<file path="src/rtl/alu_pkg.sv">
// alu_pkg: shared definitions for the bit-serial ALU.
//   OP_*    : function-select codes for {F1,F0}
//   state_t : sequencer states of alu_serial_nbit
package alu_pkg;

    localparam logic [1:0] OP_AND = 2'b00;
    localparam logic [1:0] OP_OR  = 2'b01;
    localparam logic [1:0] OP_XOR = 2'b10;
    localparam logic [1:0] OP_ADD = 2'b11;

    typedef enum logic [1:0] {
        IDLE = 2'b00,
        RUN  = 2'b01,
        DONE = 2'b10
    } state_t;

endpackage

</file>
<file path="src/rtl/alu_bit_slice.sv">
// alu_bit_slice: combinational 1-bit ALU cell.
//   F  : function select {F1,F0} (AND, OR, XOR, ADD)
//   a  : operand A bit
//   b  : operand B bit
//   c  : carry-in (used by ADD only)
//   f  : result bit
//   co : carry-out, forced to 0 for the logic functions
module alu_bit_slice
    import alu_pkg::*;
(
    input  logic [1:0] F,
    input  logic       a,
    input  logic       b,
    input  logic       c,
    output logic       f,
    output logic       co
);

    always_comb begin
        f  = 1'b0;
        co = 1'b0;
        case (F)
            OP_AND: f = a & b;
            OP_OR:  f = a | b;
            OP_XOR: f = a ^ b;
            OP_ADD: begin
                f  = a ^ b ^ c;
                co = (a & b) | (c & (a ^ b));
            end
            default: begin
                f  = 1'b0;
                co = 1'b0;
            end
        endcase
    end

endmodule

</file>
<file path="src/rtl/alu_serial_nbit.sv">
// alu_serial_nbit: bit-serial WIDTH-bit ALU built around one alu_bit_slice.
// Operands are consumed LSB-first, one bit per clock, with a registered carry.
//   clk    : rising-edge clock
//   rst_n  : asynchronous active-low reset
//   start  : operation request, honoured only while idle
//   F      : function select {F1,F0}: 00 AND, 01 OR, 10 XOR, 11 ADD
//   A, B   : operands, captured when start is accepted
//   cin    : ADD carry-in, captured when start is accepted
//   busy   : high while bits are being processed
//   done   : one-cycle pulse once Result/Cout/zero hold the new result
//   Result : last completed result, held until the next completion
//   Cout   : carry-out of the last ADD (0 for logic functions)
//   zero   : high when the last completed Result is all zeros
module alu_serial_nbit
    import alu_pkg::*;
#(
    parameter int WIDTH = 8
) (
    input  logic             clk,
    input  logic             rst_n,
    input  logic             start,
    input  logic [1:0]       F,
    input  logic [WIDTH-1:0] A,
    input  logic [WIDTH-1:0] B,
    input  logic             cin,
    output logic             busy,
    output logic             done,
    output logic [WIDTH-1:0] Result,
    output logic             Cout,
    output logic             zero
);

    localparam int                CNT_W    = $clog2(WIDTH);
    localparam logic [CNT_W-1:0]  CNT_LAST = CNT_W'(WIDTH - 1);

    state_t             state;
    logic [CNT_W-1:0]   cnt;
    logic [WIDTH-1:0]   a_sh;
    logic [WIDTH-1:0]   b_sh;
    logic [WIDTH-1:0]   r_sh;
    logic [1:0]         op;
    logic               carry;

    logic               slice_f;
    logic               slice_co;
    logic [WIDTH-1:0]   r_next;

    alu_bit_slice u_slice (
        .F  (op),
        .a  (a_sh[0]),
        .b  (b_sh[0]),
        .c  (carry),
        .f  (slice_f),
        .co (slice_co)
    );

    // Result bits enter at the MSB so that after WIDTH shifts bit 0 sits at
    // r_sh[0]; on the last edge this is the complete result.
    assign r_next = {slice_f, r_sh[WIDTH-1:1]};

    always_ff @(posedge clk or negedge rst_n) begin
        if (!rst_n) begin
            state  <= IDLE;
            busy   <= 1'b0;
            done   <= 1'b0;
            Result <= '0;
            Cout   <= 1'b0;
            zero   <= 1'b1;
            cnt    <= '0;
            a_sh   <= '0;
            b_sh   <= '0;
            r_sh   <= '0;
            op     <= OP_AND;
            carry  <= 1'b0;
        end else begin
            done <= 1'b0;
            case (state)
                IDLE: begin
                    if (start) begin
                        a_sh  <= A;
                        b_sh  <= B;
                        op    <= F;
                        carry <= (F == OP_ADD) ? cin : 1'b0;
                        cnt   <= '0;
                        busy  <= 1'b1;
                        state <= RUN;
                    end
                end
                RUN: begin
                    a_sh  <= a_sh >> 1;
                    b_sh  <= b_sh >> 1;
                    r_sh  <= r_next;
                    // slice_co is already 0 for the logic functions
                    carry <= slice_co;
                    if (cnt == CNT_LAST) begin
                        busy   <= 1'b0;
                        done   <= 1'b1;
                        Result <= r_next;
                        Cout   <= slice_co;
                        zero   <= (r_next == '0);
                        state  <= DONE;
                    end else begin
                        cnt <= cnt + 1'b1;
                    end
                end
                DONE: begin
                    state <= IDLE;
                end
                default: begin
                    state <= IDLE;
                end
            endcase
        end
    end

endmodule

</file>
<file path="config.mk">
export PLATFORM = asap7
export DESIGN_NAME = alu_serial_nbit
export DESIGN_NICKNAME = d
export VERILOG_FILES = /design/src/rtl/alu_pkg.sv /design/src/rtl/alu_bit_slice.sv /design/src/rtl/alu_serial_nbit.sv
export SDC_FILE = /design/constraint.sdc
export NUM_CORES = 1
export LEC_CHECK = 0
export BUFFER_PORTS_ARGS = -buffer_cell BUFx2_ASAP7_75t_R
export CAP_MARGIN = 20
export CORE_ASPECT_RATIO = 1.1
export CORE_MARGIN = 1
export CORE_UTILIZATION = 52
export CORNER = WC
export CTS_CLUSTER_SIZE = 16
export DETAILED_ROUTE_END_ITERATION = 10
export PLACE_DENSITY = 0.76
export SLEW_MARGIN = 10
export SYNTH_ARGS = -nofsm -noshare
export SYNTH_HDL_FRONTEND = slang
export SYNTH_SLANG_ARGS = --single-unit
</file>
<file path="constraint.sdc">
# times in ps, capacitances in fF
create_clock -name clk -period 600 [get_ports clk]
set_input_delay 120 -clock clk [delete_from_list [all_inputs] [get_ports clk]]
set_output_delay 120 -clock clk [all_outputs]
set_load 10 [all_outputs]
</file>
# After elaboration in Yosys (flattened, before gate mapping)
# Cells that the tools add are included.
# totals
regBits,44
inputBits,22
output_inout_bits,12
elab_cells,58
# op_classes
add_sub_neg,1
n_eq_ne,9
n_mux,20
bitwise_logic,6
n_reduce_logical,10
# op_table
operator,n
one-hot mux 8 bit (2 select lines),2
2-to-1 mux 8 bit,2
logical NOT 8 bit,1
AND reduction 2 bit,4
2-to-1 mux 1 bit,7
"equality test 2 bit, second input constant",3
2-to-1 mux 3 bit,2
"inequality test 2 bit, second input constant",3
one-hot mux 3 bit (2 select lines),1
AND reduction 3 bit,2
"equality test 2 x 1 -> 1 bit, second input constant",2
logical NOT 2 bit,2
2-to-1 mux 2 bit,2
one-hot mux 1 bit (2 select lines),2
one-hot mux 1 bit (4 select lines),1
one-hot mux 2 bit (2 select lines),1
"adder 3 x 1 -> 3 bit, second input constant",1
"equality test 3 bit, second input constant",1
AND 1 bit,2
OR 1 bit,2
nonzero test 2 bit,1
XOR 1 bit,2

# Longest topological paths before layout
# Gate-level depths: netlist of run 1.
# depth
word_depth,5
ltp_mapped,7
depth_no_buf,5

# Modules after synthesis
# A second synthesis of run 1 with hierarchy kept.
# unflattened
cells_unflattened,213
area_unflattened_um2,31.799
# by_module_without_submodules
module,instances,cells_each,area_per_inst_um2,seq_area_each_um2
alu_serial_nbit,1,201,30.487,16.300
alu_bit_slice,1,12,1.312,0.000

# Worst setup path after synthesis of run 1
# Ideal clock, no wire load.
# synth_timing
path_type,flip-flop to flip-flop
from,reg state[0]
to,reg zero
setup_time_ps,35.3
arrival_time_ps,342.2
required_time_ps,564.7
slack_ps,222.5
path_stages_with_launch,7
path_buffers,2
path_cell_list,DFFASRHQNx1 BUFx6f OR5x1 BUFx6f INVx8 AND5x2 AO22x2
# synth_via
elab_chain_cells,2
# synth_rtl
item,line_no,rtl
start: declaration,alu_serial_nbit.sv:36,state_t state;
start signal: assignment,alu_serial_nbit.sv:63,state <= IDLE;
start signal: assignment,alu_serial_nbit.sv:86,state <= RUN;
start signal: assignment,alu_serial_nbit.sv:101,state <= DONE;
equality test 2 x 1 -> 1 bit,alu_serial_nbit.sv:77,case (state)
AND reduction 2 bit (no line),--,
end signal: assignment,alu_serial_nbit.sv:100,zero <= (r_next == '0);
end: declaration,alu_serial_nbit.sv:30,output logic zero
# No other way between the ends.
# A chain may end at the register's enable or synchronous reset.

# Worst setup path in the final report of run 1
# layout_timing
from,reg state[1]
to,reg zero
# Same word-level chain as after synthesis.

==> summary.md, run 1 <==
| Metric | Value |
|---|---|
| Status | `complete, no violations` |
| Final wirelength | `about 500 um` |
| Fmax | `2150 MHz` |
| Chip height | `just over 10 um` |
| Iteration-0 DRC Markers | `43` |
| Synthesized instance count | `200` |
| # diodes | `0` |
| First-pass GRT wire length | `around 860 um` |
| Post-synthesis register bit count | `43` |
| Htree depth | `2` |
| Vias in the first global route | `between 1.5k and 2k` |
| Via count | `approximately 2.1k` |
| Total negative slack | `0 ps` |
| Critical path arrival | `roughly 520 ps` |
| Final Hold Viols | `0` |
| Die width | `9.33 um` |
| Worst skew pair latency | `just over 80 ps` |
| Critical-path cell list | `INVx1 -> OR5x1 -> INVx8 -> AND5x2 -> AO22x2` |
| GRT overflow | `0` |
| Dpl ws | `144 ps` |
| Core area | `between 50 and 60 um^2` |
| Die ar. | `93.9 um^2` |
| FP Rows | `29` |
| Tcrit/Tclk final | `0.774` |
| Synth top area cells | `DFFASRHQNx1 53%, AOI21x1 8.7%, OA211x2 5.3%` |
| Slowest cell on the critical path | `OR5x1` |
| Worst Setup End Kind | `flop` |
| Clock transition at path regs | `~56 ps` |
| Total GRT Usage | `0.0707` |
| Worst endpoint required time | `656 ps` |
| Number of cells on the worst hold path | `2` |
| Worst path max stage delay | `134 ps` |
| RSZ-0062 raised after global routing | `no` |
| Synth top area share | `0.530` |
| FFs w/ async S/R, synth | `1.00` |
| Fill count | `about 320` |
| WL per Instance | `1.52 um` |
| Critical path buffers and inverters | `2` |
| Reg2reg path depth | `5` |
| DRC Markers | `0` |
| Worst vdd ir | `2330 uV` |
| CTS root buffer | `BUFx2` |
| Leading area contributor after synthesis | `DFFASRHQNx1` |
| Tmin final | `between 400 and 500 ps` |
| CTS tree | `built` |
| Yosys warns | `1` |
| Starting Density | `0.538` |
| First-pass DRT Iterations | `3` |
| Synth Flop Type | `DFFASRHQNx1` |
| Final setup margin | `roughly 140 ps` |
| Leakage power | `between 300 and 400 nW` |
| CP Class | `flop to flop` |
| Gp weighted congestion | `roughly 0.5` |
| Post-synthesis cell area | `approximately 31 um^2` |
| Sequential share of the synthesized area | `0.530` |
| Vias/cell | `~6.3` |
| Power Density | `slightly above 10000 nW/um^2` |
| Post-CTS Repair Setup Buffers | `0` |
| Top delay family on crit path | `simple AND/OR/NAND/NOR gates` |
| Number of max-cap violations | `0` |
| CTS resizes | `0` |
| Clk sinks | `between 40 and 50` |
| Worst Hold Class | `input port to flop` |
| Post-synth cell types | `31` |
| Routed Antenna Nets | `0` |
| Max Slew Vio Count | `0` |
| CP max FO | `19` |
| Total power | `between 0.3 and 0.4 mW` |
| Area occupied by multi-input gates | `~12 um^2` |
| Max-Slew Margin vs Limit | `0.302` |
| IO buf count | `33` |
| CP Depth | `5` |
| Detail Placement HPWL | `367 um` |
| Pin count of the biggest net entering global routing | `34` |
| Hold-fix buffers, CTS | `0` |
| Clk_skew | `8.83 ps` |
| Share of post-route cells with drive strength above 1 | `0.297` |
| Avg Inst Size Synth | `0.154 um^2` |
| Final core occ | `0.647` |
| CP Launch Type | `flop` |
| Area growth, synth to finish | `20.2%` |
| Most frequent cells after synthesis | `43 x DFFASRHQNx1, 33 x INVx1, 23 x AOI21x1` |
| Slew @ Worst Pin | `223 ps` |
| Nets | `297` |
| CTS Buffer Depth | `2` |
| Register area | `16.3 um^2` |
| IO Count | `34` |
| TritonCTS Buffers | `5` |
| Cell with the most instances after synthesis | `DFFASRHQNx1` |
| Setup violators final | `0` |
[sequential cells by signal, indices dropped and copies added (netlist names), 2 cells and up]
signal  cells
Result      8
a_sh        8
b_sh        8
r_sh        7
cnt         3
op          2
state       2
[per-layer routing]
metal	wire, um	GRT usage
M3	248	0.131
M5	19	0.0221
M2	189	0.169
M7	0	0
M6	0	0
M4	50	0.0273
[where the power goes]
group          switching [mW]  total, mW  internal, mW
logic                   0.105      0.188        0.0828
registers              0.0290      0.142         0.112
clock network          0.0207     0.0438        0.0231
[cell families after synthesis]
group,share of synthesized area
flops,0.530
xor+xnor,0.0104
buf+inv,0.0859
compound gates,0.216
other cells,0.00142
simple gates,0.151
fa+ha+maj,0.00427
[final cells by class]
class	count	area share
multi-input cells	110	0.318
repair buffers	37	0.0730
clock buffers	8	0.0264
flip-flops and latches	43	0.441
inverters	35	0.0446
well taps	58	0.0458
tie cells	43	0.0509
[metrics by stage]
| stage | cell area, um^2 | std cells | hold slack (ps) |
|---|---|---|---|
| floorplan | 32.6 | 242 | 77.2 |
| global placement | 36.0 | 326 | 82.4 |
| detailed placement | 36.0 | 326 | 83.5 |
| CTS | 36.9 | 334 | 56.7 |
| global route | 36.9 | 334 | 51.4 |
| finish | 36.9 | 334 | 58.1 |
[placed cells by master (no fill, tap or decap), types with 2 or more instances in the layout]
cell,Yosys,final
AND2x2,6,6
AND3x1,8,8
AO21x1,4,4
AO22x1,2,2
AOI21x1,23,23
BUFx10,0,3
BUFx2,8,42
DFFASRHQNx1,43,43
INVx1,33,33
NAND2x1,9,9
NOR2x1,3,3
OA211x2,14,14
OA21x2,10,10
OAI22x1,2,2
OR3x1,17,17
TIEHIx1,1,43
[path summary, 6_finish.rpt]
check | start | to | slack (ps)
max | state[1] | zero | 136
min | B[7] | b_sh[7] | 58
max reg2reg | state[1] | zero | 136
min reg2reg | b_sh[1] | b_sh[1] | 81
max in group asynchronous | rst_n | b_sh[6] | 392
min in group asynchronous | rst_n | r_sh[3] | 71
[worst register-to-register path, stage by stage, from the launching register on]
cell	delay (ps)
DFFASRHQNx1	97
INVx1	65
OR5x1	134
INVx8	44
AND5x2	69
AO22x2	32
(Power assumes the default switching activity.)
==> inputs of run 2 (changes only) <==
- clock period: 600 -> 441 ps (I/O delays scaled with it)
==> run 2 against run 1 <==
Compared with the run above:
- cell area decreased by 0.28%
- global-route usage increased by 0.12 points
- die area unchanged
- cell count increased by 0.90%
- via count decreased by 2.4%
- sequential share of layout area increased by 0.12 points
- worst setup slack got worse by 110 ps
- critical path type unchanged
- largest cell class unchanged
==> summary.md, run 2 (synthesis results as in run 1) <==
| Metric | Value |
|---|---|
| Critical path buffers and inverters | `1 (-1)` |
| P_sw | `0.210 mW (+36%)` |
| Reg2reg start | `state[0]` |
| Via count | `2060 (-2.4%)` |
| WL per Instance | `1.53 um (+1.1%)` |
| Logic pwr share | `0.536 (+0.033)` |
| CP Launch Type | `flop` |
| Sequential share of power | `0.384 (+0.005)` |
| WL M2 | `195 um (+3.2%)` |
| Fill count | `322 (-0.62%)` |
| Busiest grt layer | `M2` |
| Vias in the first global route | `1914 (+0.42%)` |
| Slew @ Worst Pin | `199 ps (-25.0 ps)` |
| Die width | `9.33 um (unchanged)` |
| Clock transition at path regs | `57 ps (about the same)` |
| Final setup margin | `29.4 ps (-106 ps)` |
| Biggest regs | `Result (8), a_sh (8), b_sh (8)` |
| Nets | `301 (+1.3%)` |
| CTS Buffer Depth | `2 (unchanged)` |
| Routed Antenna Nets | `0 (unchanged)` |
| Final Hold Viols | `0 (unchanged)` |
| Detail Placement HPWL | `379 um (+3.2%)` |
| CP max FO | `19 (unchanged)` |
| IO Count | `34 (unchanged)` |
| CTS resizes | `0 (unchanged)` |
| GR Layer Usage M3 | `0.136 (+0.00544)` |
| Core area | `57.1 um^2 (unchanged)` |
| Clk sinks | `43 (unchanged)` |
| Final Hold Slack | `27.4 ps (-30.7 ps)` |
| Pin count of the biggest net entering global routing | `30 (-12%)` |
| Worst Hold Class | `input port to flop` |
| Net Sw Frac | `0.427 (+0.0133)` |
| RSZ-0062 raised after global routing | `no` |
| CP Class | `flop to flop` |
| Power Density | `13300 nW/um^2 (+32%)` |
| Max Slew Vio Count | `0 (unchanged)` |
| Total power | `0.491 mW (+31%)` |
| Worst path max stage delay | `125 ps (-8 ps)` |
| Fmax | `2430 MHz (+13%)` |
| Clk_skew | `9.08 ps (+0.248 ps)` |
| Number of max-cap violations | `0 (unchanged)` |
| GRT overflow | `0 (unchanged)` |
| Hold-fix buffers, CTS | `0 (unchanged)` |
| Worst hold start | `A[7]` |
| Tmin final | `412 ps (-52.5 ps)` |
| Area growth, synth to finish | `19.9%` |
| Commonest non-fill, non-tap cell in the layout | `BUFx2` |
| Critical path arrival | `466 ps (-54 ps)` |
| First-pass GRT wire length | `855 um (-0.58%)` |
| First-pass DRT Iterations | `3 (unchanged)` |
| Top delay family on crit path | `simple AND/OR/NAND/NOR gates` |
| Die ar. | `93.9 um^2 (unchanged)` |
| Slowest cell on the critical path | `OR5x1` |
| Worst skew pair latency | `80 ps (about the same)` |
| Gp weighted congestion | `0.516 (+1.5%)` |
| Vias/cell | `6.11 (-3.2%)` |
| Critical-path cell list | `OR5x1 -> INVx8 -> AND5x2 -> AO22x2` |
| Starting Density | `0.538 (unchanged)` |
| Post-CTS Repair Setup Buffers | `0 (unchanged)` |
| IO buf count | `33 (unchanged)` |
| Worst Setup SP | `state[0]` |
| TritonCTS Buffers | `5 (unchanged)` |
| Htree depth | `2 (unchanged)` |
| Leakage power | `300 nW (-1.3%)` |
| Most frequent cells in the layout | `46 x BUFx2, 43 x DFFASRHQNx1, 43 x TIEHIx1` |
| CTS tree | `built` |
| Cell internal pwr | `0.281 mW (+28%)` |
| CTS root buffer | `BUFx2` |
| Worst endpoint required time | `496 ps (-161 ps)` |
| Dpl ws | `37.9 ps (-106 ps)` |
| FP Rows | `29 (unchanged)` |
| Share of post-route cells with drive strength above 1 | `0.305 (+0.00756)` |
| WL M3 | `242 um (-2.4%)` |
| Setup violators final | `0 (unchanged)` |
| Max-Slew Margin vs Limit | `0.380 (+0.0780)` |
| DRC Markers | `0 (unchanged)` |
| M2 GRT Util | `0.162 (-0.00714)` |
| Clock power frac | `0.079 (-0.038)` |
| Tcrit/Tclk final | `0.933 (+0.160)` |
| Final wirelength | `517 um (+2.0%)` |
| Status | `complete, no violations` |
| Iteration-0 DRC Markers | `34 (-21%)` |
| Worst vdd ir | `3060 uV (+31%)` |
| Routing usage on M4 | `0.0273 (unchanged)` |
| Total negative slack | `0 ps (unchanged)` |
| Worst Setup End Kind | `flop` |
| DR WL M4 | `51 um (+2.0%)` |
| Total GRT Usage | `0.0719 (+0.00122)` |
| Chip height | `10.1 um (unchanged)` |
| # diodes | `0 (unchanged)` |
-- run 2: power groups by stage --
stage | logic (mW) | registers, mW | clock network [mW]
2_1_floorplan | 0.235 | 0.187 | 0
3_3_place_gp | 0.261 | 0.191 | 0
3_5_place_dp | 0.263 | 0.192 | 0
4_1_cts | 0.264 | 0.189 | 0.0395
5_1_grt | 0.276 | 0.192 | 0.0420
6_report | 0.263 | 0.189 | 0.0390
-- run 2: routing by layer --
layer / vias to the layer above / share of wire
M7: - / 0
M6: 0 / 0
M4: 25 / 0.099
M5: 0 / 0.052
M1: 785 / -
M2: 1126 / 0.38
M3: 124 / 0.47
-- run 2: worst paths after layout --
check / end / slack [ps] / cells after the start
setup / recovery: zero / 29 / 4
hold / removal: a_sh[7] / 27 / 2
setup reg to reg: zero / 29 / 4
hold reg to reg: b_sh[3] / 82 / 1
max in group asynchronous: b_sh[5] / 285 / 2
min in group asynchronous: Result[4] / 33 / 1
-- run 2: cell type report --
type / instances / area [um^2] / area share
flip-flops and latches: 43 / 16.3 / 0.442
multi-input cells: 110 / 11.8 / 0.319
repair buffers: 41 / 3.06 / 0.0831
tie cells: 43 / 1.88 / 0.0510
well taps: 58 / 1.69 / 0.0459
inverters: 35 / 1.65 / 0.0447
clock buffers: 6 / 0.437 / 0.0119
clock inverters: 1 / 0.0729 / 0.00198
-- run 2: per-stage QoR --
| stage | utilization | cells | instance area, um^2 |
|---|---|---|---|
| 5_1_grt | 0.645 | 337 | 36.8 |
| 3_3_place_gp | 0.637 | 330 | 36.3 |
| 2_1_floorplan | - | 242 | 32.6 |
| 6_report | 0.645 | 337 | 36.8 |
| 4_1_cts | 0.645 | 337 | 36.8 |
| 3_5_place_dp | 0.637 | 330 | 36.3 |
==> inputs of run 3 (changes only) <==
- CORE_UTILIZATION: 52 -> 57
- PLACE_DENSITY: 0.76 -> 0.82
==> run 3 against run 2 <==
Compared with the run above:
- clock skew fell by 1.6 ps
- core utilization rose by 5.2 points
- sequential cell count did not move
- cell area fell by 0.28%
- worst hold slack improved by 0.63 ps
- cell count fell by 0.59%
- highest routed layer unchanged
- sequential share of layout area rose by 0.12 points
- total power fell by 0.65%
- fmax rose by 6.4%
- die area fell by 7.0%
- combinational power barely moved
- count of clock-buffer cells in the layout did not move
==> summary.md, run 3 (synthesis results as in run 1) <==
| Metric | Value |
|---|---|
| DRC Markers | `0 (unchanged)` |
| Total GRT Usage | `0.0739 (+0.00197)` |
| Slowest cell on the critical path | `DFFASRHQNx1` |
| Clk_skew | `7.52 ps (-1.56 ps)` |
| GRT overflow | `0 (unchanged)` |
| # diodes | `0 (unchanged)` |
| FP Rows | `28 (-3.4%)` |
| Chip height | `9.70 um (-3.6%)` |
| Die width | `9.00 um (-3.5%)` |
| Htree depth | `2 (unchanged)` |
| Power Density | `13300 nW/um^2 (-0.37%)` |
| Gp weighted congestion | `0.515 (about the same)` |
| Number of max-cap violations | `0 (unchanged)` |
| Dpl ws | `64.7 ps (+26.8 ps)` |
| Final Hold Viols | `0 (unchanged)` |
| Final setup margin | `54.1 ps (+24.7 ps)` |
| CP max FO | `19 (unchanged)` |
| Worst Setup End Kind | `flop` |
| Total negative slack | `0 ps (unchanged)` |
| Tmin final | `387 ps (-24.7 ps)` |
| CP Launch Type | `flop` |
| CTS Buffer Depth | `2 (unchanged)` |
| Via count | `2079 (+0.92%)` |
| Final wirelength | `496 um (-4.1%)` |
| Most frequent cells in the layout | `46 x BUFx2, 43 x DFFASRHQNx1, 43 x TIEHIx1` |
| Tcrit/Tclk final | `0.877 (-0.0561)` |
| Total power | `0.487 mW (-0.65%)` |
| Setup violators final | `0 (unchanged)` |
| Clk sinks | `43 (unchanged)` |
| Commonest non-fill, non-tap cell in the layout | `BUFx2` |
| Critical-path cell list | `OR5x1 -> INVx8 -> AND5x2 -> AO22x2` |
| Max-Slew Margin vs Limit | `0.465 (+0.0854)` |
| Clock transition at path regs | `52 ps (-6 ps)` |
| CTS resizes | `0 (unchanged)` |
| RSZ-0062 raised after global routing | `no` |
| Area growth, synth to finish | `19.5%` |
| TritonCTS Buffers | `5 (unchanged)` |
| Status | `complete, no violations` |
| Hold-fix buffers, CTS | `0 (unchanged)` |
| CTS root buffer | `BUFx2` |
| First-pass GRT wire length | `829 um (-3.0%)` |
| WL per Instance | `1.48 um (-3.5%)` |
| Detail Placement HPWL | `379 um (+0.13%)` |
| Post-CTS Repair Setup Buffers | `0 (unchanged)` |
| Routed Antenna Nets | `0 (unchanged)` |
| First-pass DRT Iterations | `3 (unchanged)` |
| Final Hold Slack | `28.0 ps (+0.635 ps)` |
| Slew @ Worst Pin | `171 ps (-27.3 ps)` |
| Worst vdd ir | `2950 uV (-3.6%)` |
| Worst path max stage delay | `115 ps (-11 ps)` |
| CP Class | `flop to flop` |
| Pin count of the biggest net entering global routing | `27 (-10%)` |
| Max Slew Vio Count | `0 (unchanged)` |
| Starting Density | `0.584 (+0.0452)` |
| Final core occ | `0.698 (+0.0522)` |
| Worst Hold Class | `input port to asynchronous set/reset pin` |
| Vias in the first global route | `1913 (-0.052%)` |
| CTS tree | `built` |
| Nets | `302 (+0.33%)` |
| Worst endpoint required time | `493 ps (-3 ps)` |
| Biggest regs | `Result (8), a_sh (8), b_sh (8)` |
| IO buf count | `33 (unchanged)` |
| Core area | `52.7 um^2 (-7.7%)` |
| Leakage power | `300 nW (-0.14%)` |
| Vias/cell | `6.21 (+1.5%)` |
| Fmax | `2580 MHz (+6.4%)` |
| Share of post-route cells with drive strength above 1 | `0.305 (unchanged)` |
| IO Count | `34 (unchanged)` |
| Iteration-0 DRC Markers | `73 (+110%)` |
| Critical path arrival | `439 ps (-27 ps)` |
| Die ar. | `87.3 um^2 (-7.0%)` |
| Worst skew pair latency | `77 ps (-3 ps)` |
## run 3: final cells by class
type,count,area (um^2)
Timing Repair Buffer,42,3.09
Inverter,35,1.65
Fill cell,299,15.9
Clock buffer,6,0.437
Tap cell,56,1.63
Multi-Input combinational cell,110,11.8
Sequential cell,43,16.3
Tie cell,43,1.88
## run 3: final timing paths
| path | slack, ps | depth (start not counted) | end | start |
|---|---|---|---|---|
| setup / recovery | 54 | 4 | zero | state[0] |
| hold / removal | 28 | 1 | Result[3] | rst_n |
| setup reg to reg | 54 | 4 | zero | state[0] |
| hold reg to reg | 82 | 1 | b_sh[2] | b_sh[2] |
| max in group asynchronous | 276 | 2 | b_sh[4] | rst_n |
| min in group clk | 32 | 2 | b_sh[7] | B[7] |
## run 3: metal layers
| layer | global-route usage | vias to the layer above | wire, um |
|---|---|---|---|
| M1 | - | 786 | - |
| M2 | 0.172 | 1118 | 164 |
| M3 | 0.139 | 148 | 247 |
| M4 | 0.0285 | 27 | 60 |
| M5 | 0.0276 | 0 | 24 |
| M6 | 0 | 0 | 0 |
| M7 | 0 | - | 0 |
## run 3: power by group
group | total (mW) | internal (mW) | switching [mW] | leakage [nW]
clock network | 0.0358 | 0.0108 | 0.0249 | 5.66
logic | 0.263 | 0.117 | 0.146 | 188
registers | 0.188 | 0.153 | 0.0352 | 106
total | 0.487 | 0.281 | 0.207 | 300
## run 3: through the flow
step | cell area [um^2] | instances
floorplan | 32.6 | 242
global placement | 36.3 | 329
detailed placement | 36.3 | 329
CTS | 36.7 | 335
global route | 36.7 | 335
finish | 36.7 | 335
## run 3: worst max-delay path, delay by kind of cell (launching register included)
kind            cells  cell delay [ps]
simple gates        2              175
flops               1              115
buf+inv             1               38
compound gates      1               32
